==> src/rtl/jump_table_loader_if.sv <==
// Stream-in / table-write bundle for jump_table_loader.
// master = the loader itself, slave = whoever feeds bytes and watches the write port.
interface jump_table_loader_if #(
  parameter int addr_width = 8,
  parameter int data_width = 8
);
  logic [7:0]            in_data;
  logic                  in_valid;
  logic                  in_ready;
  logic                  wr_en;
  logic [addr_width-1:0] wr_adr;
  logic [data_width-1:0] wr_dat;
  logic                  busy;
  logic                  done;
  logic                  err;

  modport master (
    input  in_data, in_valid,
    output in_ready, wr_en, wr_adr, wr_dat, busy, done, err
  );

  modport slave (
    output in_data, in_valid,
    input  in_ready, wr_en, wr_adr, wr_dat, busy, done, err
  );
endinterface

==> src/rtl/jump_table_loader.sv <==
// Jump table writer: parses SYNC/ADDR/LEN/DATA[/CHK] frames into sequential table writes.
// Define JUMP_LOADER_CHECKSUM_EN to require a trailing checksum byte and drive err.
module jump_table_loader #(
  parameter int         addr_width = 8,
  parameter int         data_width = 8,
  parameter logic [7:0] SYNC_BYTE  = 8'hA5
) (
  input  logic             clk,
  input  logic             rst,
  jump_table_loader_if.master bus
);

  typedef enum logic [2:0] {
    S_IDLE = 3'd0,
    S_ADDR = 3'd1,
    S_LEN  = 3'd2,
    S_DATA = 3'd3,
`ifdef JUMP_LOADER_CHECKSUM_EN
    S_CHK  = 3'd4,
`endif
    S_DONE = 3'd5
  } state_t;

  function automatic logic [7:0] sum_add(input logic [7:0] a, input logic [7:0] b);
    return a + b;
  endfunction

  function automatic logic [addr_width-1:0] ptr_inc(input logic [addr_width-1:0] p);
    return p + addr_width'(1);
  endfunction

  state_t                state_q, state_d;
  logic [addr_width-1:0] ptr_q, ptr_d;
  logic [8:0]            count_q, count_d;
  logic [7:0]            sum_q, sum_d;
  logic                  in_ready_q, in_ready_d;
  logic                  wr_en_q, wr_en_d;
  logic [addr_width-1:0] wr_adr_q, wr_adr_d;
  logic [data_width-1:0] wr_dat_q, wr_dat_d;
  logic                  busy_q, busy_d;
  logic                  done_q, done_d;
`ifdef JUMP_LOADER_CHECKSUM_EN
  logic                  err_q, err_d;
`endif
  logic                  xfer;

  assign xfer = bus.in_valid & in_ready_q;

  always_comb begin
    state_d  = state_q;
    ptr_d    = ptr_q;
    count_d  = count_q;
    sum_d    = sum_q;
    wr_en_d  = 1'b0;
    wr_adr_d = wr_adr_q;
    wr_dat_d = wr_dat_q;
`ifdef JUMP_LOADER_CHECKSUM_EN
    err_d    = 1'b0;
`endif

    case (state_q)
      S_IDLE: begin
        // Anything other than the marker is swallowed so a desynced host can resync.
        if (xfer && (bus.in_data == SYNC_BYTE)) begin
          state_d = S_ADDR;
        end
      end
      S_ADDR: begin
        if (xfer) begin
          ptr_d   = bus.in_data[addr_width-1:0];
          sum_d   = bus.in_data;
          state_d = S_LEN;
        end
      end
      S_LEN: begin
        if (xfer) begin
          count_d = {1'b0, bus.in_data};
          sum_d   = sum_add(sum_q, bus.in_data);
          state_d = S_DATA;
        end
      end
      S_DATA: begin
        if (xfer) begin
          wr_en_d  = 1'b1;
          wr_adr_d = ptr_q;
          wr_dat_d = data_width'(bus.in_data);
          ptr_d    = ptr_inc(ptr_q);
          sum_d    = sum_add(sum_q, bus.in_data);
          if (count_q == 9'd0) begin
`ifdef JUMP_LOADER_CHECKSUM_EN
            state_d = S_CHK;
`else
            state_d = S_DONE;
`endif
          end else begin
            count_d = count_q - 9'd1;
          end
        end
      end
`ifdef JUMP_LOADER_CHECKSUM_EN
      S_CHK: begin
        // Writes already landed; a bad checksum is only reported, never undone.
        if (xfer) begin
          err_d   = (sum_add(sum_q, bus.in_data) != 8'h00);
          state_d = S_DONE;
        end
      end
`endif
      S_DONE: begin
        state_d = S_IDLE;
      end
      default: begin
        state_d = S_IDLE;
      end
    endcase

    // Status outputs are registered, so derive them from the state being entered.
    in_ready_d = (state_d != S_DONE);
    busy_d     = (state_d != S_IDLE);
    done_d     = (state_d == S_DONE);
  end

  always_ff @(posedge clk) begin
    if (rst) begin
      state_q    <= S_IDLE;
      ptr_q      <= '0;
      count_q    <= '0;
      sum_q      <= '0;
      in_ready_q <= 1'b0;
      wr_en_q    <= 1'b0;
      wr_adr_q   <= '0;
      wr_dat_q   <= '0;
      busy_q     <= 1'b0;
      done_q     <= 1'b0;
`ifdef JUMP_LOADER_CHECKSUM_EN
      err_q      <= 1'b0;
`endif
    end else begin
      state_q    <= state_d;
      ptr_q      <= ptr_d;
      count_q    <= count_d;
      sum_q      <= sum_d;
      in_ready_q <= in_ready_d;
      wr_en_q    <= wr_en_d;
      wr_adr_q   <= wr_adr_d;
      wr_dat_q   <= wr_dat_d;
      busy_q     <= busy_d;
      done_q     <= done_d;
`ifdef JUMP_LOADER_CHECKSUM_EN
      err_q      <= err_d;
`endif
    end
  end

  assign bus.in_ready = in_ready_q;
  assign bus.wr_en    = wr_en_q;
  assign bus.wr_adr   = wr_adr_q;
  assign bus.wr_dat   = wr_dat_q;
  assign bus.busy     = busy_q;
  assign bus.done     = done_q;
`ifdef JUMP_LOADER_CHECKSUM_EN
  assign bus.err      = err_q;
`else
  assign bus.err      = 1'b0;
`endif

endmodule

==> src/flat_wrapper.sv <==
// flat-port wrapper written by rule: the top's interface ports become plain ports
module jump_table_loader_flat 
#(
  parameter int         addr_width = 8,
  parameter int         data_width = 8,
  parameter logic [7:0] SYNC_BYTE  = 8'hA5
)
  (clk, rst, bus_in_data, bus_in_valid, bus_in_ready, bus_wr_en, bus_wr_adr, bus_wr_dat, bus_busy, bus_done, bus_err);
  jump_table_loader_if #(.addr_width(addr_width), .data_width(data_width)) bus_i ();
  input  logic clk;
  input  logic rst;
  input wire logic [$bits(bus_i.in_data)-1:0] bus_in_data;
  input wire logic [$bits(bus_i.in_valid)-1:0] bus_in_valid;
  output wire logic [$bits(bus_i.in_ready)-1:0] bus_in_ready;
  output wire logic [$bits(bus_i.wr_en)-1:0] bus_wr_en;
  output wire logic [$bits(bus_i.wr_adr)-1:0] bus_wr_adr;
  output wire logic [$bits(bus_i.wr_dat)-1:0] bus_wr_dat;
  output wire logic [$bits(bus_i.busy)-1:0] bus_busy;
  output wire logic [$bits(bus_i.done)-1:0] bus_done;
  output wire logic [$bits(bus_i.err)-1:0] bus_err;
  assign bus_i.in_data = bus_in_data;
  assign bus_i.in_valid = bus_in_valid;
  assign bus_in_ready = bus_i.in_ready;
  assign bus_wr_en = bus_i.wr_en;
  assign bus_wr_adr = bus_i.wr_adr;
  assign bus_wr_dat = bus_i.wr_dat;
  assign bus_busy = bus_i.busy;
  assign bus_done = bus_i.done;
  assign bus_err = bus_i.err;
  jump_table_loader #(.addr_width(addr_width), .data_width(data_width), .SYNC_BYTE(SYNC_BYTE)) u_core (.clk(clk), .rst(rst), .bus(bus_i));
endmodule
==> config.mk <==
export PLATFORM = asap7
export DESIGN_NAME = jump_table_loader_flat
export DESIGN_NICKNAME = d
export VERILOG_FILES = /design/src/rtl/jump_table_loader_if.sv /design/src/rtl/jump_table_loader.sv /design/src/flat_wrapper.sv
export SDC_FILE = /design/constraint.sdc
export NUM_CORES = 1
export LEC_CHECK = 0
export ABC_AREA = 1
export BUFFER_PORTS_ARGS = -buffer_cell BUFx2_ASAP7_75t_R
export CAP_MARGIN = 20
export CORE_UTILIZATION = 45
export CORNER = BC
export DETAILED_ROUTE_END_ITERATION = 12
export GPL_TIMING_DRIVEN = 1
export PLACE_DENSITY = 0.66
export REMOVE_ABC_BUFFERS = 1
export SYNTH_ARGS = -nofsm -noshare
export SYNTH_HDL_FRONTEND = slang
export SYNTH_SLANG_ARGS = --single-unit
==> constraint.sdc <==
# times in ps, capacitances in fF
create_clock -name clk -period 325 [get_ports clk]
set_input_delay 81.25 -clock clk [delete_from_list [all_inputs] [get_ports clk]]
set_output_delay 81.25 -clock clk [all_outputs]
set_load 3 [all_outputs]
==> flow_summary.yaml, run 1 <==
placed_design:
  placed_area_um2: 34.10
  portBuffers: 30
  gp_congestion: 0.5314
  place_inst: 332
  hpwlAfterDp_um: 353.3
timing:
  fin_tns_setup_ps: 0
  worst_pin_slew_ps: 113.7
  slew_violations: 0
  relSlewSlack_pct: 64.47
  hold_violations: 0
  finalCritPeriodShare_pct: 71.46
  fmax_mhz: 4306
  period_needed_ps: 232.3
  rsz0062_at_grt: "no"
  clock_skew_ps: 3.795
  setup_viol: 0
synthesis:
  synth_seq_cells: 39
  synth_top_area_share_pct: 36.62
  synth_cell_types: 29
  synthCells: 252
  ys.flop_type: "DFFHQNx1"
  ys_seq_area_share_pct: 36.62
  yosys.area.top_type: "DFFHQNx1"
  syn_area_per_cell_um2: 0.1232
  synth-async-reset-ratio_pct: 0
  synthTopCellsByArea: "DFFHQNx1, NAND2x1, AOI21x1"
  yosys_warnings: 1
  synth_area_um2: 31.06
drt:
  wl_m4_um: 25
  wirelength_um: 481
  wl_per_cell_um: 1.415
  drt-initial-drc-count: 44
  wl_m3_um: 221
  firstDrtPassIters: 4
  maxUsedRoutingLayer: "M5"
  antenna_left: 0
  wl_m2_um: 208
  num_vias: 2029
  vias_per_cell: 5.968
  drc: 0
final_layout:
  final_common_cell: "INVx1"
  multi_input_area_um2: 16.43
  drive_gt1_share_pct: 31.07
  final_nets: 290
  area_growth_pct: 12.21
  final.fill_count: 378
  final_cells: 340
  ff_latch_area_um2: 11.37
  final_cell_area_um2: 34.85
  layout_common_cells: "INVx1, DFFHQNx1, BUFx2, NAND2x1, AOI21x1"
  diodes: 0
worst_setup_path:
  cp.required_ps: 357
  r2r_slack_ps: 93
  worstSetupPathType: "reg -> reg"
  crit_buf_inv: 2
  cp_max_fo: 34
  end_kind: "flip-flop"
  slowest_stage: "NAND2x2"
  path_delay_family: "simple AND/OR/NAND/NOR gates"
  crit_chain: "INVx2, NAND2x2, INVx5, NAND2x2, OA211x2"
  crit_arrival_ps: 264
  cp-start-kind: "flip-flop"
  path_common_cell: "NAND2x2"
  cp_slowest_stage_delay_ps: 53
floorplanning:
  ios: 32
  die_h_um: 10.31
  start_util_pct: 46.40
  die_w_um: 10.31
  dieArea_um2: 106.2
  rows: 30
  core-area_um2: 66.92
global_routing:
  grt_max_degree: 35
  grtUsageTotal_pct: 5.858
  grt_pass1_wl_um: 824
  grt_pass1_vias: 1947
  overflow: 0
pwr:
  leakagePower_nw: 21.57
  worst_ir_drop_vdd_v: 0.002122
  power_density_nw_per_um2: 8790
run_status:
  status: "finished, final reports clean"
clock_network:
  cts_setup_buffers: 0
  htree_levels: 2
  clk_latency_ps: 39
  cts_buffers: 5
  clk_pin_slew_ps: 25
  clockBufferDepth: 2
  root_buffer: "BUFx2"
  cts_tree: "built"
  clock_sinks: 39
  hold_buffers: 0
  ctsResizeCount: 0
run:
  cap_violations: 0
min_path:
  worstHoldPathType: "reg -> reg"
## stage by stage
step / power, mW / hold WS (ps) / util (%) / setup slack (ps)
final: 0.3063 / 39.59 / 52.07 / 92.74
after global routing: 0.3150 / 42.13 / 52.07 / 80.22
after CTS: 0.3092 / 39.92 / 52.07 / 94.34
after detailed placement: 0.2058 / 39.31 / 50.96 / 77.12
after global placement: 0.2058 / 38.88 / 50.96 / 79.20
after floorplan: 0.1987 / 38.00 / - / 102.7
## synthesized netlist by cell type (3+ instances only)
cell and instances:
AO21x1 17, OA21x2 9, NAND2x2 4, XOR2x2 3, INVx1 44, NAND3x1 4
OA211x2 16, BUFx2 7, NOR2x2 3, AND2x2 9, DFFHQNx1 39, NOR2x1 10
AOI21x1 18, BUFx6f 3, AND3x1 6, NAND2x1 32, OAI21x1 14
## report_power, final
| group | internal (mW) | switching, mW |
|---|---|---|
| sequential | 0.180 | 0.000301 |
| clock | 0.0493 | 0.0586 |
| combinational | 0.00753 | 0.0110 |
## kinds of logic after synthesis
group | synth area share (%)
AO/OA/AOI/OAI | 27.79
XOR/XNOR | 2.066
buffers and inverters | 10.33
flip-flops | 36.62
other | 0.1408
AND/OR/NAND/NOR | 23.05
## registers in the layout, summed over array words and instances, names as in the netlist
register	count
u_core.bus.busy	1
u_core.count_q	9
u_core.bus.wr_en	1
u_core.bus.wr_dat	8
u_core.ptr_q	8
u_core.bus.in_ready	1
u_core.bus.wr_adr	8
u_core.state_q	3
## layer usage
metal  up-vias  global-route usage, %
M1         862                      -
M2        1067                  12.81
M3          71                  11.07
M4          29                  1.796
M5           0                  2.998
M6           0                      0
M7           -                      0
## layout make-up
cell class	instances	share of cell area (%)
Multi-Input combinational cell	154	47.15
Sequential cell	39	32.64
Timing Repair Buffer	31	6.695
Inverter	47	6.234
Tap cell	60	5.021
Clock buffer	8	2.134
Tie cell	1	0.1255
## final timing paths
| check | startpoint | to | depth (start not counted) |
|---|---|---|---|
| hold / removal | u_core.count_q[3]$_SDFFE_PP0P_ | u_core.count_q[3]$_SDFFE_PP0P_ | 1 |
| setup reg to reg | u_core.state_q[0]$_SDFF_PP0_ | u_core.bus.wr_adr[0]$_SDFFE_PP0P_ | 5 |
| setup / recovery | u_core.state_q[0]$_SDFF_PP0_ | u_core.bus.wr_adr[0]$_SDFFE_PP0P_ | 5 |
| hold reg to reg | u_core.count_q[3]$_SDFFE_PP0P_ | u_core.count_q[3]$_SDFFE_PP0P_ | 1 |
(Power assumes the default switching activity.)
==> inputs of run 2 (changes only) <==
Settings changed: ABC_AREA 1 to 0, PLACE_DENSITY 0.66 to 0.69.
Clock period 325 ps to 190 ps, I/O delays scaled along.
==> run 2 against run 1 <==
  * Global-route usage is 1.6 points higher
  * Utilization is 3.3 points higher
  * Final cell count is 1.2% higher
  * Synthesized area is 3.2% lower
  * Worst hold slack worse by 11 ps
  * Count of clock-buffer cells in the layout stayed put
  * Clock power is 74% higher
  * Non-clock buffer count is 22 higher
  * Critical path type unchanged
  * Largest power group unchanged
  * Highest routed layer unchanged
==> flow_summary.yaml, run 2 <==
synthesis:
  yosys_warnings: 1
  synth_area_um2: 30.06
  synth-adder-area-share_pct: 0
  ys_top_cells_by_count: "AO21x1, DFFHQNx1, INVx1, OA211x2, BUFx2"
  yosys.area.top_type: "DFFHQNx1"
  yosys.area_share.simple_pct: 20.08
  ys.flop_type: "DFFHQNx1"
  synth_compound_area_share_pct: 30.99
  synth_top_area_share_pct: 37.83
  synthTopCellsByArea: "DFFHQNx1, AO21x1, OA211x2"
  synth_comb_area_leader: "compound AO/OA/AOI/OAI gates"
  synth_xor_area_share_pct: 0
  synthCells: 245
  synth.most_common_cell: "AO21x1"
  synth_seq_cells: 39
  synth_cell_types: 29
  synth-async-reset-ratio_pct: 0
  syn_area_per_cell_um2: 0.1227
  ys_seq_area_share_pct: 37.83
final_layout:
  regMostFlops: "u_core.count_q"
  diodes: 0
  final.fill_count: 377
  final_common_cell: "AO21x1"
  area_growth_pct: 16.78
  final_cells: 344
  largest_reg_flops: 9
  drive_gt1_share_pct: 32.87
  layout_common_cells: "AO21x1, DFFHQNx1, BUFx2, INVx1, BUFx3"
  final_nets: 296
  ff_latch_area_um2: 11.37
  multi_input_area_um2: 15.35
  final_cell_area_um2: 35.11
floorplanning:
  start_util_pct: 47.40
  die_h_um: 10.17
  core-area_um2: 63.42
  rows: 29
  die_w_um: 10.17
  ios: 32
  dieArea_um2: 103.5
clock_network:
  root_buffer: "BUFx2"
  cts_buffers: 5
  cts_setup_buffers: 0
  hold_buffers: 0
  clock_sinks: 39
  clockBufferDepth: 2
  clk_latency_ps: 40
  clk_pin_slew_ps: 27
  ctsResizeCount: 0
  htree_levels: 2
  cts_tree: "built"
global_routing:
  grtUsageTotal_pct: 7.444
  grt_max_degree: 18
  busiest_layer: "M2"
  overflow: 0
  grt_use_m4_pct: 2.377
  m3_usage_pct: 15.17
  grt_pass1_vias: 2192
  grt_pass1_wl_um: 970
  m2_usage_pct: 16.01
worst_setup_path:
  path_delay_family: "simple AND/OR/NAND/NOR gates"
  slowest_stage: "DFFHQNx1"
  crit_chain: "AND5x2, AND3x1, BUFx3, AND3x1, AO21x1, AO32x1"
  crit_buf_inv: 1
  crit_arrival_ps: 218
  end_kind: "flip-flop"
  worstSetupPathType: "reg -> reg"
  cp_slowest_stage_delay_ps: 45
  cp-start-kind: "flip-flop"
  cp.required_ps: 222
  path_common_cell: "AND3x1"
  cp_max_fo: 6
timing:
  setup_viol: 0
  relSlewSlack_pct: 86.45
  fin_ws_ps: 4.131
  slew_violations: 0
  clock_skew_ps: 2.865
  hold_violations: 0
  worst_pin_slew_ps: 43.36
  fmax_mhz: 5380
  rsz0062_at_grt: "no"
  finalCritPeriodShare_pct: 97.83
  period_needed_ps: 185.9
pwr:
  worst_ir_drop_vdd_v: 0.003352
  power_density_nw_per_um2: 15770
  leakagePower_nw: 24.31
drt:
  wl_m2_um: 223
  wl_m3_um: 293
  wl_m4_um: 59
  drt-initial-drc-count: 30
  antenna_left: 0
  wl_per_cell_um: 1.738
  firstDrtPassIters: 2
  wirelength_um: 598
  drc: 0
  vias_per_cell: 6.892
  num_vias: 2371
min_path:
  worstHoldPathType: "in -> reg"
placed_design:
  placed_area_um2: 34.37
  place_inst: 336
  portBuffers: 30
  hpwlAfterDp_um: 442.4
  gp_congestion: 0.5202
  place_ws_ps: 4.010
run_status:
  status: "finished, final reports clean"
run:
  cap_violations: 0
run 2: cell types whose count changed after synthesis, sizes merged, moves of 8 or more:
| cell | previous run | this run |
|---|---|---|
| BUF | 11 | 20 |
| OAI21 | 14 | 6 |
| INV | 47 | 33 |
| NAND2 | 36 | 13 |
| AOI21 | 18 | 9 |
| AO21 | 17 | 45 |
run 2: cells by family (layout without fill, tap and decap cells):
| kind of cell | count (synthesis) | in the layout |
|---|---|---|
| AO/OA/AOI/OAI | 91 | 91 |
| buffers and inverters | 53 | 94 |
| flip-flops | 39 | 39 |
| other | 1 | 1 |
| AND/OR/NAND/NOR | 61 | 61 |
run 2: through the flow:
step / setup TNS [ps] / power, mW / utilization, % / hold WS (ps)
4_1_cts: 0 / 0.5544 / 55.36 / 28.60
3_3_place_gp: 0 / 0.3778 / 54.18 / 43.18
5_1_grt: 0 / 0.5659 / 55.36 / 27.48
6_report: 0 / 0.5536 / 55.36 / 29.04
2_1_floorplan: -951.5 / 0.3559 / - / 40.78
3_5_place_dp: 0 / 0.3781 / 54.18 / 43.69
run 2: layer usage:
metal | vias to the layer above | part of all wire, %
M1 | 931 | -
M2 | 1270 | 37
M3 | 145 | 49
M4 | 25 | 9.9
M5 | 0 | 3.7
M6 | 0 | 0
M7 | - | 0
run 2: final timing paths:
check / from / cells past startpoint / to / slack (ps)
hold reg to reg: u_core.count_q[8]$_SDFFE_PP0P_ / 1 / u_core.count_q[8]$_SDFFE_PP0P_ / 45
setup / recovery: u_core.count_q[3]$_SDFFE_PP0P_ / 6 / u_core.count_q[7]$_SDFFE_PP0P_ / 4
setup reg to reg: u_core.count_q[3]$_SDFFE_PP0P_ / 6 / u_core.count_q[7]$_SDFFE_PP0P_ / 4
hold / removal: bus_in_data[5] / 2 / u_core.bus.wr_dat[5]$_SDFFE_PP0P_ / 29
run 2: final cells by class:
class | count | area share, %
clock buffers | 8 | 2.118
inverters | 33 | 4.194
multi-input cells | 152 | 43.73
flip-flops and latches | 39 | 32.39
well taps | 58 | 4.817
tie cells | 1 | 0.1246
repair buffers | 53 | 12.62
run 2: report_power, final:
group | leakage, nW | internal (mW) | switching (mW)
Combinational | 17.4 | 0.0218 | 0.0300
Sequential | 6.41 | 0.311 | 0.00243
Clock | 0.533 | 0.0845 | 0.103
Total | 24.3 | 0.418 | 0.136
==> inputs of run 3 (changes only) <==
Settings changed: PLACE_DENSITY 0.69 to 0.67.
Clock period 190 ps to 230 ps, I/O delays scaled along.
==> run 3 against run 2 <==
  * Final area decreased by 3.3%
  * Total power down 16%
  * Final cell count fell by 3.8%
  * Global-route usage down 0.25 points
  * Count of clock-buffer cells in the layout down 1
==> flow_summary.yaml, run 3 (synthesis gave the netlist of run 2 again) <==
run_status:
  status: "finished, final reports clean"
clock_network:
  hold_buffers: 0
  cts_setup_buffers: 0
  clockBufferDepth: 2
  cts_tree: "built"
  htree_levels: 2
  cts_buffers: 5
  clk_pin_slew_ps: 28
  clock_sinks: 39
  ctsResizeCount: 0
  root_buffer: "BUFx2"
  clk_latency_ps: 40
worst_setup_path:
  critPathCapture: "u_core.count_q[0]$_SDFFE_PP0P_"
  cp-start-kind: "flip-flop"
  cp-startpoint: "u_core.count_q[1]$_SDFFE_PP0P_"
  rr_worst_depth: 6
  r2r-start: "u_core.count_q[1]$_SDFFE_PP0P_"
  crit_arrival_ps: 232
  cp_max_fo: 7
  rr_endpoint: "u_core.count_q[0]$_SDFFE_PP0P_"
  end_kind: "flip-flop"
  worstSetupPathType: "reg -> reg"
  r2r_slack_ps: 30
  cp.required_ps: 262
timing:
  hold_violations: 0
  slew_violations: 0
  finalCritPeriodShare_pct: 87.13
  fin_tns_setup_ps: 0
  rsz0062_at_grt: "no"
  relSlewSlack_pct: 77.49
  worst_pin_slew_ps: 72.03
  setup_viol: 0
  clock_skew_ps: 3.790
  fmax_mhz: 4990
  fin_ws_ps: 29.61
  period_needed_ps: 200.4
final_layout:
  layout_common_cells: "AO21x1, DFFHQNx1, BUFx2, INVx1, OA211x2"
  ff_latch_area_um2: 11.37
  multi_input_area_um2: 15.35
  diodes: 0
  regMostFlops: "u_core.count_q"
  largest_reg_flops: 9
  area_growth_pct: 12.95
  drive_gt1_share_pct: 29.67
  final.fill_count: 374
  final_nets: 283
  final_common_cell: "AO21x1"
  final_cells: 331
  fin_util_pct: 53.54
floorplanning:
  start_util_pct: 47.40
  die_w_um: 10.17
  core-area_um2: 63.42
  rows: 29
  die_h_um: 10.17
  dieArea_um2: 103.5
  ios: 32
drt:
  drc: 0
  wirelength_um: 570
  drt-initial-drc-count: 89
  wl_m2_um: 226
  wl_m4_um: 55
  num_vias: 2217
  wl_m3_um: 267
  vias_per_cell: 6.698
  antenna_left: 0
  firstDrtPassIters: 2
  wl_per_cell_um: 1.722
pwr:
  worst_ir_drop_vdd_v: 0.002648
  leakagePower_nw: 22.59
  power_mw: 0.4625
  power_density_nw_per_um2: 13620
placed_design:
  place_ws_ps: 28.03
  hpwlAfterDp_um: 412.3
  place_inst: 323
  portBuffers: 30
  gp_congestion: 0.5083
global_routing:
  grt_pass1_vias: 2072
  grt_pass1_wl_um: 952
  overflow: 0
  grtUsageTotal_pct: 7.193
  grt_max_degree: 27
run:
  cap_violations: 0
min_path:
  worstHoldPathType: "in -> reg"
  hp-start: "bus_in_data[4]"
-- run 3: cell count changes in the layout (fill, tap and decap cells not counted), sizes merged --
cell | before | now
BUF | 61 | 47
INV | 33 | 34
-- run 3: worst min-delay path by stage --
stage / cells past startpoint / end / slack [ps]
final: 2 / u_core.bus.wr_dat[4]$_SDFFE_PP0P_ / 40
after detailed placement: 1 / u_core.count_q[8]$_SDFFE_PP0P_ / 44
after global placement: 1 / u_core.count_q[8]$_SDFFE_PP0P_ / 44
after floorplan: 1 / u_core.count_q[8]$_SDFFE_PP0P_ / 41
after global routing: 2 / u_core.bus.wr_dat[2]$_SDFFE_PP0P_ / 37
after CTS: 2 / u_core.bus.wr_dat[2]$_SDFFE_PP0P_ / 39
-- run 3: layout make-up --
type | count | area share (%)
Sequential cell | 39 | 33.49
Inverter | 33 | 4.337
Clock inverter | 1 | 0.2147
Tap cell | 58 | 4.981
Tie cell | 1 | 0.1288
Multi-Input combinational cell | 152 | 45.21
Timing Repair Buffer | 40 | 9.532
Clock buffer | 7 | 2.104
-- run 3: through the flow --
step / area [µm²] / hold WS [ps]
floorplan: 28.24 / 40.78
global placement: 33.17 / 44.14
detailed placement: 33.17 / 43.58
CTS: 33.96 / 38.87
global route: 33.96 / 37.35
finish: 33.96 / 39.62
-- run 3: metal layers --
| layer | global-route usage (%) | up-vias | part of all wire, % |
|---|---|---|---|
| M7 | 0 | - | 0 |
| M6 | 0 | 0 | 0 |
| M5 | 2.183 | 0 | 3.7 |
| M4 | 2.579 | 24 | 9.6 |
| M3 | 13.53 | 112 | 47 |
| M2 | 16.86 | 1176 | 40 |
| M1 | - | 905 | - |
-- run 3: worst max-delay path: stages (launching register included) --
cell,delay (ps)
DFFHQNx1,53
AND5x2,36
AND3x1,24
BUFx3,20
AO21x1,24
AO21x1,15
OA211x2,18
-- run 3: power by group --
group          switching (mW)  total, mW  internal, mW
clock                  0.0905      0.162        0.0718
sequential            0.00250      0.260         0.257
combinational          0.0238     0.0403        0.0166
